--- config.mk ---
export PLATFORM = asap7
export DESIGN_NAME = pmod_btn_reader
export DESIGN_NICKNAME = d
export VERILOG_FILES = /design/src/rtl/pmod_btn_pkg.sv /design/src/rtl/btn_debounce.sv /design/src/rtl/pmod_btn_reader.sv
export SDC_FILE = /design/constraint.sdc
export NUM_CORES = 1
export LEC_CHECK = 0
export CAP_MARGIN = 20
export CORE_MARGIN = 1
export CORE_UTILIZATION = 45
export CORNER = TC
export DETAILED_ROUTE_END_ITERATION = 7
export DONT_BUFFER_PORTS = 1
export SETUP_SLACK_MARGIN = 15.0
export SYNTH_ARGS = -nofsm -noshare
export SYNTH_HDL_FRONTEND = slang
export SYNTH_SLANG_ARGS = --single-unit
export TNS_END_PERCENT = 20
--- constraint.sdc ---
# times in ps, capacitances in fF
create_clock -name clk -period 400 [get_ports clk]
set_input_delay 0 -clock clk [delete_from_list [all_inputs] [get_ports clk]]
set_output_delay 0 -clock clk [all_outputs]
set_load 1 [all_outputs]
--- src/rtl/pmod_btn_pkg.sv ---
// Shared types and sizing helpers for the Pmod button reader.
package pmod_btn_pkg;

    localparam int unsigned DEBOUNCE_12MHZ_10MS = 120000;
    localparam int unsigned IDX_MAX_W           = 4;

    typedef struct packed {
        logic                 rel;
        logic [IDX_MAX_W-1:0] idx;
    } evt_t;

    function automatic int unsigned idx_w(input int unsigned n_btn);
        return (n_btn > 1) ? $clog2(n_btn) : 1;
    endfunction

    function automatic int unsigned cnt_w(input int unsigned cycles);
        return (cycles > 1) ? $clog2(cycles) : 1;
    endfunction

endpackage

--- src/rtl/btn_debounce.sv ---
// One button bit: two-flop synchronizer followed by a stable-count debounce filter.
module btn_debounce
    import pmod_btn_pkg::*;
#(
    parameter int unsigned DEBOUNCE_CYCLES = DEBOUNCE_12MHZ_10MS,
    parameter bit          ACTIVE_LOW      = 1'b0
) (
    input  logic clk,
    input  logic rst_n,
    input  logic pin_i,
    output logic level_o
);

    localparam int unsigned     CW      = cnt_w(DEBOUNCE_CYCLES);
    localparam logic [CW-1:0]   CNT_MAX = CW'(DEBOUNCE_CYCLES - 1);

    logic          s1_q, s2_q;
    logic          raw;
    logic          level_q, level_d;
    logic [CW-1:0] cnt_q, cnt_d;

    assign raw     = s2_q ^ ACTIVE_LOW;
    assign level_o = level_q;

    always_comb begin
        level_d = level_q;
        cnt_d   = cnt_q;
        if (raw == level_q) begin
            cnt_d = '0;
        end else if (cnt_q == CNT_MAX) begin
            level_d = raw;
            cnt_d   = '0;
        end else begin
            cnt_d = cnt_q + 1'b1;
        end
    end

    // Sync flops reset to the idle pin level so leaving reset is not a press.
    always_ff @(posedge clk or negedge rst_n) begin
        if (!rst_n) begin
            s1_q    <= ACTIVE_LOW;
            s2_q    <= ACTIVE_LOW;
            level_q <= 1'b0;
            cnt_q   <= '0;
        end else begin
            s1_q    <= pin_i;
            s2_q    <= s1_q;
            level_q <= level_d;
            cnt_q   <= cnt_d;
        end
    end

endmodule

--- src/rtl/pmod_btn_reader.sv ---
// Debounced Pmod button reader with press pulses and a FWFT press/release event FIFO.
module pmod_btn_reader
    import pmod_btn_pkg::*;
#(
    parameter int unsigned N_BTN           = 8,
    parameter int unsigned DEBOUNCE_CYCLES = DEBOUNCE_12MHZ_10MS,
    parameter int unsigned FIFO_DEPTH      = 4,
    parameter bit          ACTIVE_LOW      = 1'b0
) (
    input  logic                     clk,
    input  logic                     rst_n,
    input  logic [N_BTN-1:0]         pmodbtn,
    output logic [N_BTN-1:0]         btn_state,
    output logic [N_BTN-1:0]         press_pulse,
    output logic                     evt_valid,
    input  logic                     evt_ready,
    output logic [idx_w(N_BTN):0]    evt_data,
    output logic                     overflow,
    input  logic                     overflow_clr
);

    localparam int unsigned IDX_W = idx_w(N_BTN);
    localparam int unsigned AW    = $clog2(FIFO_DEPTH);

    for (genvar i = 0; i < N_BTN; i++) begin : g_btn
        btn_debounce #(
            .DEBOUNCE_CYCLES(DEBOUNCE_CYCLES),
            .ACTIVE_LOW     (ACTIVE_LOW)
        ) u_debounce (
            .clk    (clk),
            .rst_n  (rst_n),
            .pin_i  (pmodbtn[i]),
            .level_o(btn_state[i])
        );
    end

    logic [N_BTN-1:0] state_prev_q;
    logic [N_BTN-1:0] press_pulse_q, press_pulse_d;
    logic [N_BTN-1:0] pend_v_q, pend_v_d;
    logic [N_BTN-1:0] pend_rel_q, pend_rel_d;
    logic             overflow_q, overflow_d;
    logic [AW:0]      wptr_q, wptr_d, rptr_q, rptr_d;
    evt_t             mem_q [FIFO_DEPTH];
    evt_t             mem_d [FIFO_DEPTH];

    logic [N_BTN-1:0] chg, drain_oh, pend_left;
    logic [IDX_W-1:0] drain_idx;
    logic             drain_hit, full, empty, pop, push, ovf_set;
    evt_t             push_evt, head;

    assign full  = (wptr_q[AW] != rptr_q[AW]) && (wptr_q[AW-1:0] == rptr_q[AW-1:0]);
    assign empty = (wptr_q == rptr_q);
    assign pop   = !empty && evt_ready;
    assign head  = mem_q[rptr_q[AW-1:0]];

    assign evt_valid   = !empty;
    assign evt_data    = empty ? '0 : {head.rel, IDX_W'(head.idx)};
    assign press_pulse = press_pulse_q;
    assign overflow    = overflow_q;

    always_comb begin
        drain_hit = 1'b0;
        drain_idx = '0;
        drain_oh  = '0;
        for (int i = 0; i < N_BTN; i++) begin
            if (pend_v_q[i] && !drain_hit) begin
                drain_hit   = 1'b1;
                drain_idx   = IDX_W'(i);
                drain_oh[i] = 1'b1;
            end
        end
    end

    always_comb begin
        chg           = btn_state ^ state_prev_q;
        press_pulse_d = btn_state & ~state_prev_q;
        push          = drain_hit && (!full || pop);
        push_evt.rel  = pend_rel_q[drain_idx];
        push_evt.idx  = IDX_MAX_W'(drain_idx);

        // A bit drained this cycle is free again, so a fresh edge on it is not a loss.
        pend_left  = pend_v_q & ~(push ? drain_oh : '0);
        ovf_set    = |(chg & pend_left);
        pend_v_d   = pend_left | chg;
        pend_rel_d = (pend_rel_q & ~chg) | (~btn_state & chg);
        overflow_d = ovf_set ? 1'b1 : (overflow_clr ? 1'b0 : overflow_q);

        wptr_d = wptr_q + (AW + 1)'(push);
        rptr_d = rptr_q + (AW + 1)'(pop);
        mem_d  = mem_q;
        if (push) begin
            mem_d[wptr_q[AW-1:0]] = push_evt;
        end
    end

    always_ff @(posedge clk or negedge rst_n) begin
        if (!rst_n) begin
            state_prev_q  <= '0;
            press_pulse_q <= '0;
            pend_v_q      <= '0;
            pend_rel_q    <= '0;
            overflow_q    <= 1'b0;
            wptr_q        <= '0;
            rptr_q        <= '0;
            for (int i = 0; i < FIFO_DEPTH; i++) begin
                mem_q[i] <= '0;
            end
        end else begin
            state_prev_q  <= btn_state;
            press_pulse_q <= press_pulse_d;
            pend_v_q      <= pend_v_d;
            pend_rel_q    <= pend_rel_d;
            overflow_q    <= overflow_d;
            wptr_q        <= wptr_d;
            rptr_q        <= rptr_d;
            mem_q         <= mem_d;
        end
    end

endmodule
After elaboration in Yosys (flattened, before gate mapping)

Index checks and enable logic that the tools add are counted.

Flip-flop bits (word level): 219
Latch bits: 0
RAM bits: 0
ROM bits: 0
Input bits: 12
Word-level logic and storage cells: 183
Memories kept: 0

Add/sub/neg operators: 10
$mul: 0
Divide/modulo/power cells: 0
Magnitude comparators: 4
Eq/ne operators: 19
Shift-type cells: 0
Mux-type cells: 50
Bitwise gates (word level): 22
Reductions and logical operators: 31

Operators with widths:

| cell                                                | number |
|---|---|
| 2-to-1 mux 17 bit                                   | 16 |
| adder 17 x 1 -> 17 bit (second input constant)      | 8 |
| == test 17 bit (second input constant)              | 8 |
| AND 8 bit                                           | 5 |
| NOT 8 bit                                           | 4 |
| bitwise mux 20 bit                                  | 1 |
| 2-to-1 mux 1 bit                                    | 19 |
| 2-to-1 mux 3 bit                                    | 6 |
| OR 8 bit                                            | 2 |
| AND reduction 2 bit                                 | 8 |
| 2-to-1 mux 5 bit                                    | 3 |
| logical AND 1 bit                                   | 11 |
| binary-select mux 5 bit (select 2 bit)              | 1 |
| demux 5 bit (select 2 bit)                          | 1 |
| zero test 1 bit                                     | 9 |
| == test 1 bit                                       | 8 |
| 2-to-1 mux 8 bit                                    | 1 |
| NOT 1 bit                                           | 8 |
| OR reduction 8 bit                                  | 1 |
| bitwise XOR 8 bit                                   | 1 |
| adder 3 x 1 -> 3 bit                                | 2 |
| >= comparator 3 bit (second input constant)         | 2 |
| NOT 2 -> 3 bit                                      | 2 |
| < comparator 3 x 4 -> 1 bit (second input constant) | 1 |
| other kinds (8)                                     | 8 |

Logic depth before layout (Yosys ltp)

Gate-level depths: netlist of run 1.

Depth in word-level cells: 29
Depth in mapped cells: 9

By module

Synthesis of run 1 repeated with hierarchy kept, for this count alone.

Cells, all modules: 1003
Area, all modules: 156.531 sq um

Modules (own cells, without submodules):

| module          | instances | cells an instance | area an instance (sq um) |
|---|---|---|---|
| btn_debounce    | 8         | 93                | 14.565 |
| pmod_btn_reader | 1         | 259               | 40.008 |

Worst setup path before layout of run 1

Ideal clock, no wire load.

Kind: register to register
From: reg g_btn[2].u_debounce.cnt_q[0]
To: reg g_btn[2].u_debounce.cnt_q[16]
Arrival: 353.2 ps
Data required time: 381.3 ps
Setup slack: 28.1 ps
Cell stages (with the launch flop): 7
Buffers on the path: 0
Period minus slack after synthesis: 371.9 ps
Path through: DFFASRHQNx1 OR5x1 OR5x1 OR5x1 OR4x1 XOR2x2 AND2x2

Longest elaborated chain between the ends: 3
Elaborated cells on any way between the ends: 4
Those cells by class: add/sub (1); eq/ne (1); mux (2)

RTL lines:

| item                                                            | line                                   | text |
|---|---|---|
| start: declaration                                              | btn_debounce.sv:20                     | `logic [CW-1:0] cnt_q, cnt_d;` |
| start signal: assignment                                        | btn_debounce.sv:49                     | `cnt_q <= cnt_d;` |
| adder 17 x 1 -> 17 bit / == test 17 bit (equally long branches) | btn_debounce.sv:34, btn_debounce.sv:30 |  |
| 2-to-1 mux 17 bit *                                             | btn_debounce.sv:30                     | `end else if (cnt_q == CNT_MAX) begin` |
| 2-to-1 mux 17 bit *                                             | btn_debounce.sv:28                     | `if (raw == level_q) begin` |
| named net g_btn[2].u_debounce.cnt_d[16]                         | btn_debounce.sv:20                     |  |

Mark *: on every way through the listed nets, which the timed path passes. The rest lies on a longest branch.
A chain may end at the register's enable or synchronous reset.

Worst setup path after layout of run 1

From: reg g_btn[5].u_debounce.cnt_q[2]
To: reg g_btn[5].u_debounce.cnt_q[16]

Longest elaborated chain between the ends: 3
Elaborated cells on any way between the ends: 4
Those cells by class: add/sub (1); eq/ne (1); mux (2)

RTL lines:

| item                                                            | line |
|---|---|
| start: declaration                                              | btn_debounce.sv:20 |
| start signal: assignment                                        | btn_debounce.sv:49 |
| adder 17 x 1 -> 17 bit / == test 17 bit (equally long branches) | btn_debounce.sv:34, btn_debounce.sv:30 |
| 2-to-1 mux 17 bit *                                             | btn_debounce.sv:30 |
| 2-to-1 mux 17 bit *                                             | btn_debounce.sv:28 |
| named net g_btn[5].u_debounce.cnt_d[16]                         | btn_debounce.sv:20 |

Marked as above.

==> results of run 1 <==
[where the power goes]
| part | total (W) | internal (W) | switching, W | leakage, nW |
|---|---|---|---|---|
| clock | 0.000627 | 0.000395 | 0.000231 | 11.4 |
| combinational | 0.000257 | 0.000139 | 0.000118 | 78.7 |
| sequential | 0.000489 | 0.000454 | 0.0000350 | 32.1 |
| total | 0.00137 | 0.000988 | 0.000384 | 122 |
[what timing repair did]
action	CTS	global route
setup buffers	0	0
hold buffers	80	3
endpoints found under the setup margin	0	7
endpoints found under the hold margin	250	79
[logic make-up (layout without fill, tap and decap cells)]
group	after synthesis	after routing
other cells	1	215
fa+ha+maj	8	8
flops	215	215
xor+xnor	56	56
buf+inv	127	249
compound gates	95	95
simple gates	435	435
[registers in the layout (all words and copies together) (netlist names)]
register	count
mem_q	16
pend_v_q	8
press_pulse	8
g_btn.u_debounce.s1_q	8
g_btn.u_debounce.raw	8
overflow	1
rptr_q	3
g_btn.u_debounce.level_o	8
state_prev_q	8
wptr_q	3
pend_rel_q	8
g_btn.u_debounce.cnt_q	136
[per-stage QoR]
step	worst slack (ps)	std cells	hold slack, ps	utilization	power, W
after floorplan	28.1	1151	-21.2	-	0.000704
after global placement	28.0	1269	-13.3	0.498	0.000723
after detailed placement	24.5	1269	-15.6	0.498	0.000724
after CTS	20.4	1400	0.156	0.544	0.00138
after global routing	10.7	1405	4.22	0.547	0.00143
final	19.3	1405	6.98	0.547	0.00137
[layout by cell type, fill, tap and decap left out]
master | Yosys | routed
AND2x2 | 55 | 55
AND2x4 | 1 | 1
AND3x1 | 108 | 108
AND4x1 | 11 | 10
AND4x2 | 0 | 1
AND5x1 | 5 | 5
AO211x2 | 4 | 4
AO21x1 | 21 | 21
AO221x1 | 1 | 1
AO32x1 | 2 | 2
AOI211x1 | 2 | 2
AOI21x1 | 2 | 2
AOI221x1 | 1 | 1
BUFx10 | 0 | 6
BUFx2 | 23 | 88
BUFx24 | 0 | 3
BUFx3 | 3 | 12
BUFx4 | 0 | 3
BUFx8 | 0 | 35
CKINVDCx5p33 | 0 | 1
DFFASRHQNx1 | 215 | 215
INVx1 | 101 | 101
MAJx2 | 8 | 8
NAND2x1 | 116 | 116
NAND3x1 | 2 | 2
NOR2x1 | 9 | 9
OA211x2 | 13 | 13
OA21x2 | 22 | 22
OA22x2 | 1 | 1
OAI21x1 | 26 | 26
OR2x2 | 41 | 41
OR3x1 | 45 | 45
OR4x1 | 22 | 22
OR5x1 | 20 | 20
TIEHIx1 | 1 | 215
XNOR2x1 | 1 | 1
XNOR2x2 | 21 | 21
XOR2x2 | 34 | 34
[cell type report]
cell class | count | area, um2
Fill cell | 1725 | 146
Sequential cell | 215 | 81.5
Multi-Input combinational cell | 594 | 60.4
Tie cell | 215 | 9.40
Clock buffer | 50 | 8.25
Timing Repair Buffer | 97 | 8.18
Inverter | 101 | 4.42
Tap cell | 132 | 3.85
Clock inverter | 1 | 0.321
[critical path, cell delays in order (launching register included)]
cell,delay (ps)
DFFASRHQNx1,69
OR5x1,61
OR5x1,63
OR5x1,65
OR4x1,47
XOR2x2,36
AND2x2,19
[layer usage]
metal,global-route usage,wire [um],vias up
M7,0,0,-
M6,0,0,0
M5,0.0152,67,0
M4,0.0168,150,54
M3,0.140,1130,311
M2,0.173,989,5251
M1,-,-,3542
[how the worst max path moves through the flow]
stage                                             from                            end  slack (ps)  depth (start not counted)
after global placement    g_btn[2].u_debounce.cnt_q[2]  g_btn[2].u_debounce.cnt_q[16]          28                          6
after detailed placement  g_btn[5].u_debounce.cnt_q[2]  g_btn[5].u_debounce.cnt_q[16]          24                          6
after CTS                 g_btn[5].u_debounce.cnt_q[2]  g_btn[5].u_debounce.cnt_q[16]          20                          6
after floorplan           g_btn[2].u_debounce.cnt_q[0]  g_btn[2].u_debounce.cnt_q[16]          28                          6
after global routing                         wptr_q[1]                       overflow          11                         10
final                     g_btn[5].u_debounce.cnt_q[2]  g_btn[5].u_debounce.cnt_q[16]          19                          6
==> flow_summary.yaml, run 1 <==
status:
  run_status: "finished clean"
timing:
  clock.fmax_mhz: 2630
  fin_crit_sh: 0.952
  finalHoldViolCount: 0
  grt_setup_unrepaired: "yes"
  relSlewSlack: 0.452
  setup_viol: 0
  tightest_slew_ps: 175
  slew_viol_final: 0
  period_minus_slack_ps: 381
  finalClockSkew_ps: 8.22
  setup-tns-final_ps: 0
drt:
  wl_um: 2340
  drt-vias-per-instance: 6.52
  first_iter_violations: 279
  ant_nets: 0
  wl_per_cell_um: 1.66
  drc: 0
  first_pass_iters: 4
  dr_total_vias: 9158
cts:
  cts_buffers: 28
  cts_tree: "built"
  htreeDepth: 1
  clockBufferDepth: 3
  cts_sinks: 215
  clkTransAtPathRegs_ps: 16
  root_buffer: "BUFx4"
  insertion_delay_ps: 101
grt:
  grt_overflow: 0
  grt_util_all_layers: 0.0703
  grt_first_pass_wirelength_um: 3930
  grt_max_degree: 216
  grt_pass1_vias: 8570
worst_setup_path:
  end_kind: "register"
  cp.arrival_ps: 463
  worst-endpoint-required_ps: 482
  r2r_start: "g_btn[5].u_debounce.cnt_q[2]"
  reg2reg_slack_ps: 19
  crit_type: "reg2reg"
  worst_setup_path_start_kind: "register"
  cp_max_fo: 5
  r2r-end: "g_btn[5].u_debounce.cnt_q[16]"
  reg2regPathDepth: 6
synthesis:
  syn_inst: 937
  yosys.area.top_type: "DFFASRHQNx1"
  synth_comb_area_leader: "simple AND/OR/NAND/NOR gates"
  synth_compound_area_frac: 0.0733
  yosys.cell_types.count: 32
  yosysSeqAreaShare: 0.550
  synth_most_common_cell: "DFFASRHQNx1"
  synthTopCellsByCount: "DFFASRHQNx1, NAND2x1, AND3x1"
  yosysTopAreaCellShare: 0.550
  synthesis.area_um2: 148
  synth_xor_area_frac: 0.0607
  ys_seq_elements: 215
  ys_warn_count: 1
  synth.area.top_cells: "DFFASRHQNx1, NAND2x1, AND3x1"
  synth-simple-area-share: 0.266
  ys_async_sr_fraction: 1.00
  syn_area_per_cell_um2: 0.158
  synthFlopType: "DFFASRHQNx1"
  synth_adder_area_share: 0.00708
cells_and_area:
  drive_above_1_share: 0.274
  fin_nets: 1264
  area_growth_syn_to_layout_pct: 18.9
  final_area_um2: 176
  diodes: 0
floorplan:
  start_util: 0.460
  die_x_um: 20.2
  io_pins: 34
  die_h_um: 20.2
  rows: 66
  dieArea_um2: 406
  core_um2: 322
power_and_ir_drop:
  vdd_drop_max_v: 0.00276
  power.density_nw_per_um2: 7780
  p_leak_nw: 122
run:
  maxCapViolations: 0
hold_path:
  hold_path.class: "in2async"
place:
  port_buffers: 0
  gp_congestion: 0.534
  place_hpwl_um: 1510
  dpl_cell_area_um2: 161
(Power assumes the default switching activity.)
==> run 2, diff against run 1 <==
--- a/config.mk
+++ b/config.mk
@@ -11,6 +11,7 @@
 export CORNER = TC
 export DETAILED_ROUTE_END_ITERATION = 7
 export DONT_BUFFER_PORTS = 1
+export PLACE_DENSITY = 0.61
 export SETUP_SLACK_MARGIN = 15.0
 export SYNTH_ARGS = -nofsm -noshare
 export SYNTH_HDL_FRONTEND = slang
==> flow_summary.yaml, run 2 (same netlist as run 1, synthesis figures left out) <==
worst_setup_path:
  cp_max_fo: 5
  cp.arrival_ps: 460
  worst-endpoint-required_ps: 480
  end_kind: "register"
  worst_setup_path_start_kind: "register"
  crit_type: "reg2reg"
  cp-startpoint: "g_btn[2].u_debounce.cnt_q[2]"
  r2r_start: "g_btn[2].u_debounce.cnt_q[2]"
grt:
  grt_overflow: 0
  grt_first_pass_wirelength_um: 3850
  grt_util_all_layers: 0.0691
  grt_max_degree: 216
  grt_pass1_vias: 8391
drt:
  m4WireLength_um: 158
  drc: 0
  ant_nets: 0
  wl_per_cell_um: 1.64
  wl_m3_um: 1120
  drt-vias-per-instance: 6.44
  first_iter_violations: 176
  wl_um: 2300
  dr_total_vias: 9065
  wl_m2_um: 958
  first_pass_iters: 3
timing:
  finalClockSkew_ps: 8.35
  setup_viol: 0
  relSlewSlack: 0.504
  period_minus_slack_ps: 380
  tightest_slew_ps: 159
  fin_crit_sh: 0.950
  slew_viol_final: 0
  whs_ps: 8.72
  setup-tns-final_ps: 0
  grt_setup_unrepaired: "yes"
  clock.fmax_mhz: 2630
  finalHoldViolCount: 0
power_and_ir_drop:
  power.density_nw_per_um2: 7710
  vdd_drop_max_v: 0.00294
  p_leak_nw: 122
cells_and_area:
  diodes: 0
  largest_reg_flops: 136
  fillers: 1684
  drive_above_1_share: 0.275
  top_register: "g_btn.u_debounce.cnt_q"
  top_regs: "g_btn.u_debounce.cnt_q: 136 flops, mem_q: 16 flops"
  area_growth_syn_to_layout_pct: 18.7
  fin_nets: 1266
  layout_common_cells: "DFFASRHQNx1, TIEHIx1, NAND2x1"
cts:
  cts_buffers: 27
  clockBufferDepth: 3
  cts_tree: "built"
  clkTransAtPathRegs_ps: 16
  cts_sinks: 215
  postCtsSetupBuffers: 0
  htreeDepth: 1
  insertion_delay_ps: 100
  root_buffer: "BUFx4"
floorplan:
  start_util: 0.460
  rows: 66
  die_h_um: 20.2
  die_x_um: 20.2
  dieArea_um2: 406
  io_pins: 34
  core_um2: 322
hold_path:
  hold_path.class: "in2reg"
  min_from: "evt_ready"
place:
  place_hpwl_um: 1490
  gp_congestion: 0.525
  port_buffers: 0
status:
  run_status: "finished clean"
run:
  maxCapViolations: 0
run 2: worst max-delay path, stage by stage, from the launching register on:
cell and delay [ps]:
DFFASRHQNx1 69, OR5x1 61, OR5x1 62, OR5x1 65, OR4x1 48, XOR2x2 36
AND2x2 19
run 2: cell type report:
cell class                 instances  area, um2  share of cell area
timing repair buffer             100       8.41              0.0478
clock buffer                      48       7.98              0.0453
sequential                       215       81.5               0.463
tie                              215       9.40              0.0534
multi-input combinational        594       60.4               0.343
tap                              132       3.85              0.0219
inverter                         101       4.42              0.0251
clock inverter                     2      0.146            0.000828
run 2: worst paths after layout:
kind | depth (start not counted) | endpoint | slack (ps)
min in group asynchronous | 8 | g_btn[4].u_debounce.cnt_q[12] | 14
worst max register to register | 6 | g_btn[2].u_debounce.cnt_q[16] | 20
worst min-delay path | 8 | rptr_q[0] | 9
worst min register to register | 1 | g_btn[0].u_debounce.raw | 44
worst max-delay path | 6 | g_btn[2].u_debounce.cnt_q[16] | 20
max in group asynchronous | 10 | g_btn[1].u_debounce.s1_q | 225
run 2: timing repair:
| action | 4_1_cts | 5_1_grt |
|---|---|---|
| endpoints found under the setup margin | 0 | 2 |
| hold endpoints to repair | 252 | 72 |
| hold buffers | 81 | 4 |
run 2: per-stage QoR:
step | total power, W | instance area (um2) | setup WS [ps] | utilization | std cells
after floorplan | 0.000704 | 158 | 28.1 | - | 1151
after global placement | 0.000720 | 161 | 28.0 | 0.499 | 1270
after detailed placement | 0.000721 | 161 | 24.4 | 0.499 | 1270
after CTS | 0.00137 | 175 | 20.8 | 0.543 | 1401
after global routing | 0.00141 | 176 | 12.5 | 0.546 | 1407
final | 0.00136 | 176 | 19.9 | 0.546 | 1407
run 2: power breakdown:
part / leakage, nW / internal, W / switching (W)
Clock: 11.1 / 0.000382 / 0.000229
Sequential: 32.1 / 0.000454 / 0.0000350
Combinational: 79.1 / 0.000140 / 0.000118
Total: 122 / 0.000976 / 0.000382
run 2: per-layer routing:
layer  vias up  global-route usage  part of all wire
M7           -                   0                 0
M6           0                   0                 0
M5           0              0.0153             0.028
M4          56              0.0190             0.069
M3         300               0.140              0.49
M2        5162               0.165              0.42
M1        3547                   -                 -
==> run 3, diff against run 2 <==
--- a/config.mk
+++ b/config.mk
@@ -6,14 +6,18 @@
 export NUM_CORES = 1
 export LEC_CHECK = 0
 export CAP_MARGIN = 20
+export CELL_PAD_IN_SITES_DETAIL_PLACEMENT = 1
+export CELL_PAD_IN_SITES_GLOBAL_PLACEMENT = 1
 export CORE_MARGIN = 1
 export CORE_UTILIZATION = 45
 export CORNER = TC
 export DETAILED_ROUTE_END_ITERATION = 7
 export DONT_BUFFER_PORTS = 1
-export PLACE_DENSITY = 0.61
+export PLACE_DENSITY = 0.71
 export SETUP_SLACK_MARGIN = 15.0
 export SYNTH_ARGS = -nofsm -noshare
 export SYNTH_HDL_FRONTEND = slang
+export SYNTH_HIERARCHICAL = 1
+export SYNTH_MINIMUM_KEEP_SIZE = 0
 export SYNTH_SLANG_ARGS = --single-unit
 export TNS_END_PERCENT = 20
==> flow_summary.yaml, run 3 <==
worst_setup_path:
  worst-endpoint-required_ps: 481
  cp_max_fo: 7
  worst_setup_path_start_kind: "register"
  cp.arrival_ps: 451
  end_kind: "register"
  crit_type: "reg2reg"
grt:
  grt_pass1_vias: 9362
  grt_first_pass_wirelength_um: 4460
  grt_overflow: 0
  grt_max_degree: 216
  grt_util_all_layers: 0.0762
timing:
  setup-tns-final_ps: 0
  tightest_slew_ps: 135
  relSlewSlack: 0.579
  setup_viol: 0
  fin_crit_sh: 0.925
  finalHoldViolCount: 0
  slew_viol_final: 0
  period_minus_slack_ps: 370
  grt_setup_unrepaired: "no"
  finalClockSkew_ps: 6.89
  clock.fmax_mhz: 2700
synthesis:
  ys_seq_elements: 215
  synthTopCellsByCount: "DFFASRHQNx1, INVx1, NAND2x1"
  syn_inst: 1003
  ys_async_sr_fraction: 1.00
  synthesis.area_um2: 157
  yosysSeqAreaShare: 0.521
  yosysTopAreaCellShare: 0.521
  syn_area_per_cell_um2: 0.156
  synth.area.top_cells: "DFFASRHQNx1, NAND2x1, AND3x1"
  yosys.area.top_type: "DFFASRHQNx1"
  yosys.cell_types.count: 39
  synth_most_common_cell: "DFFASRHQNx1"
  ys_warn_count: 40
  synthFlopType: "DFFASRHQNx1"
place:
  place_hpwl_um: 1790
  port_buffers: 0
  dpl_cell_area_um2: 166
  dpl.cell_count: 1313
  gp_congestion: 0.549
power_and_ir_drop:
  power_frac_seq: 0.359
  swShare: 0.287
  switching_power_w: 0.000385
  intPower_w: 0.000955
  power.density_nw_per_um2: 7370
  p_leak_nw: 123
  pwr-share-clk: 0.444
  vdd_drop_max_v: 0.00261
  power_frac_comb: 0.197
cts:
  insertion_delay_ps: 99
  cts_tree: "built"
  clkTransAtPathRegs_ps: 16
  cts_sinks: 215
  clockBufferDepth: 3
  htreeDepth: 1
  cts_buffers: 28
  root_buffer: "BUFx4"
drt:
  first_pass_iters: 4
  m4WireLength_um: 145
  ant_nets: 0
  wl_um: 2740
  wl_m2_um: 1140
  dr_total_vias: 9934
  first_iter_violations: 273
  wl_m3_um: 1390
  drc: 0
  drt-vias-per-instance: 6.82
  wl_per_cell_um: 1.88
floorplan:
  dieArea_um2: 426
  die_h_um: 20.7
  core_um2: 341
  die_x_um: 20.7
  io_pins: 34
  rows: 68
  start_util: 0.459
cells_and_area:
  fillers: 2254
  top_register: "g_btn.u_debounce/cnt_q"
  largest_reg_flops: 136
  fin_nets: 1311
  top_regs: "g_btn.u_debounce/cnt_q: 136 flops, mem_q: 16 flops"
  area_growth_syn_to_layout_pct: 16.2
  drive_above_1_share: 0.281
  diodes: 0
  layout_common_cells: "DFFASRHQNx1, TIEHIx1, INVx1"
  final_area_um2: 182
  final_cells: 1457
hold_path:
  hold_path.class: "in2async"
status:
  run_status: "finished clean"
run:
  maxCapViolations: 0
-- run 3: changes by cell type after synthesis, moves of 13 or more --
cell	before	now
AND2x2	55	39
AND3x1	108	84
NAND2x1	116	89
OA211x2	13	42
OAI21x1	26	54
OR2x2	41	54
OR3x1	45	76
OR4x1	22	40
XNOR2x2	21	3
-- run 3: cells by family after synthesis --
family,synth area share
xor gates and xnor gates,0.0329
and+or+nand+nor,0.255
other,0.00251
buffers and inverters,0.0502
adders and majority gates,0.00671
AOI/OAI and AO/OA,0.132
DFF,0.521
-- run 3: power by group through the flow --
stage	registers [W]	logic, W	clock network (W)
6_report	0.000482	0.000263	0.000595
5_1_grt	0.000484	0.000279	0.000628
4_1_cts	0.000487	0.000245	0.000606
3_5_place_dp	0.000496	0.000211	0
3_3_place_gp	0.000496	0.000209	0
2_1_floorplan	0.000492	0.000204	0
-- run 3: path summary, 6_finish.rpt --
kind                                     startpoint                       endpoint  slack, ps  cells after the start
min reg2reg                g_btn[7].u_debounce/s1_q        g_btn[7].u_debounce/raw         42                      1
min                                           rst_n  g_btn[1].u_debounce/cnt_q[12]          5                      7
max reg2reg                             pend_v_q[2]                       overflow         30                     10
max                                     pend_v_q[2]                       overflow         30                     10
min in group clk                          evt_ready                    pend_v_q[4]          9                      7
max in group asynchronous                     rst_n                      mem_q[17]        239                      9
-- run 3: area by class of cell --
type	instances	area [um2]	share of cell area
Sequential cell	215	81.5	0.448
Clock inverter	2	0.175	0.000962
Inverter	103	4.52	0.0248
Clock buffer	50	7.68	0.0422
Multi-Input combinational cell	642	66.8	0.367
Tap cell	136	3.97	0.0218
Timing Repair Buffer	94	7.89	0.0434
Tie cell	215	9.40	0.0517
-- run 3: timing repair --
item / 4_1_cts / 5_1_grt
setup buffers: 0 / 5
hold buffers: 83 / 2
setup endpoints to repair: 0 / 1
hold endpoints to repair: 250 / 47
-- run 3: stage by stage --
stage / total power (W) / util / hold slack (ps) / setup slack (ps)
5_1_grt: 0.00139 / 0.533 / 1.92 / 18.0
6_report: 0.00134 / 0.533 / 4.71 / 30.0
3_5_place_dp: 0.000707 / 0.488 / -17.3 / 74.9
3_3_place_gp: 0.000705 / 0.488 / -16.4 / 79.3
4_1_cts: 0.00134 / 0.529 / 2.62 / 22.9
2_1_floorplan: 0.000696 / - / -21.2 / 76.2
-- run 3: metal layers --
metal	track usage	vias up	share of wire
M7	0	-	0
M2	0.183	5783	0.41
M3	0.157	289	0.51
M5	0.0152	0	0.023
M6	0	0	0
M4	0.0172	57	0.053
M1	-	3805	-
-- run 3: critical path, stage by stage (launching register included) --
cell,delay [ps]
DFFASRHQNx1,84
AND4x2,54
NAND2x1,16
OA21x2,36
AND3x2,26
OR3x1,29
OA211x2,37
BUFx2,20
BUFx2,20
NAND2x2,11
BUFx2,17
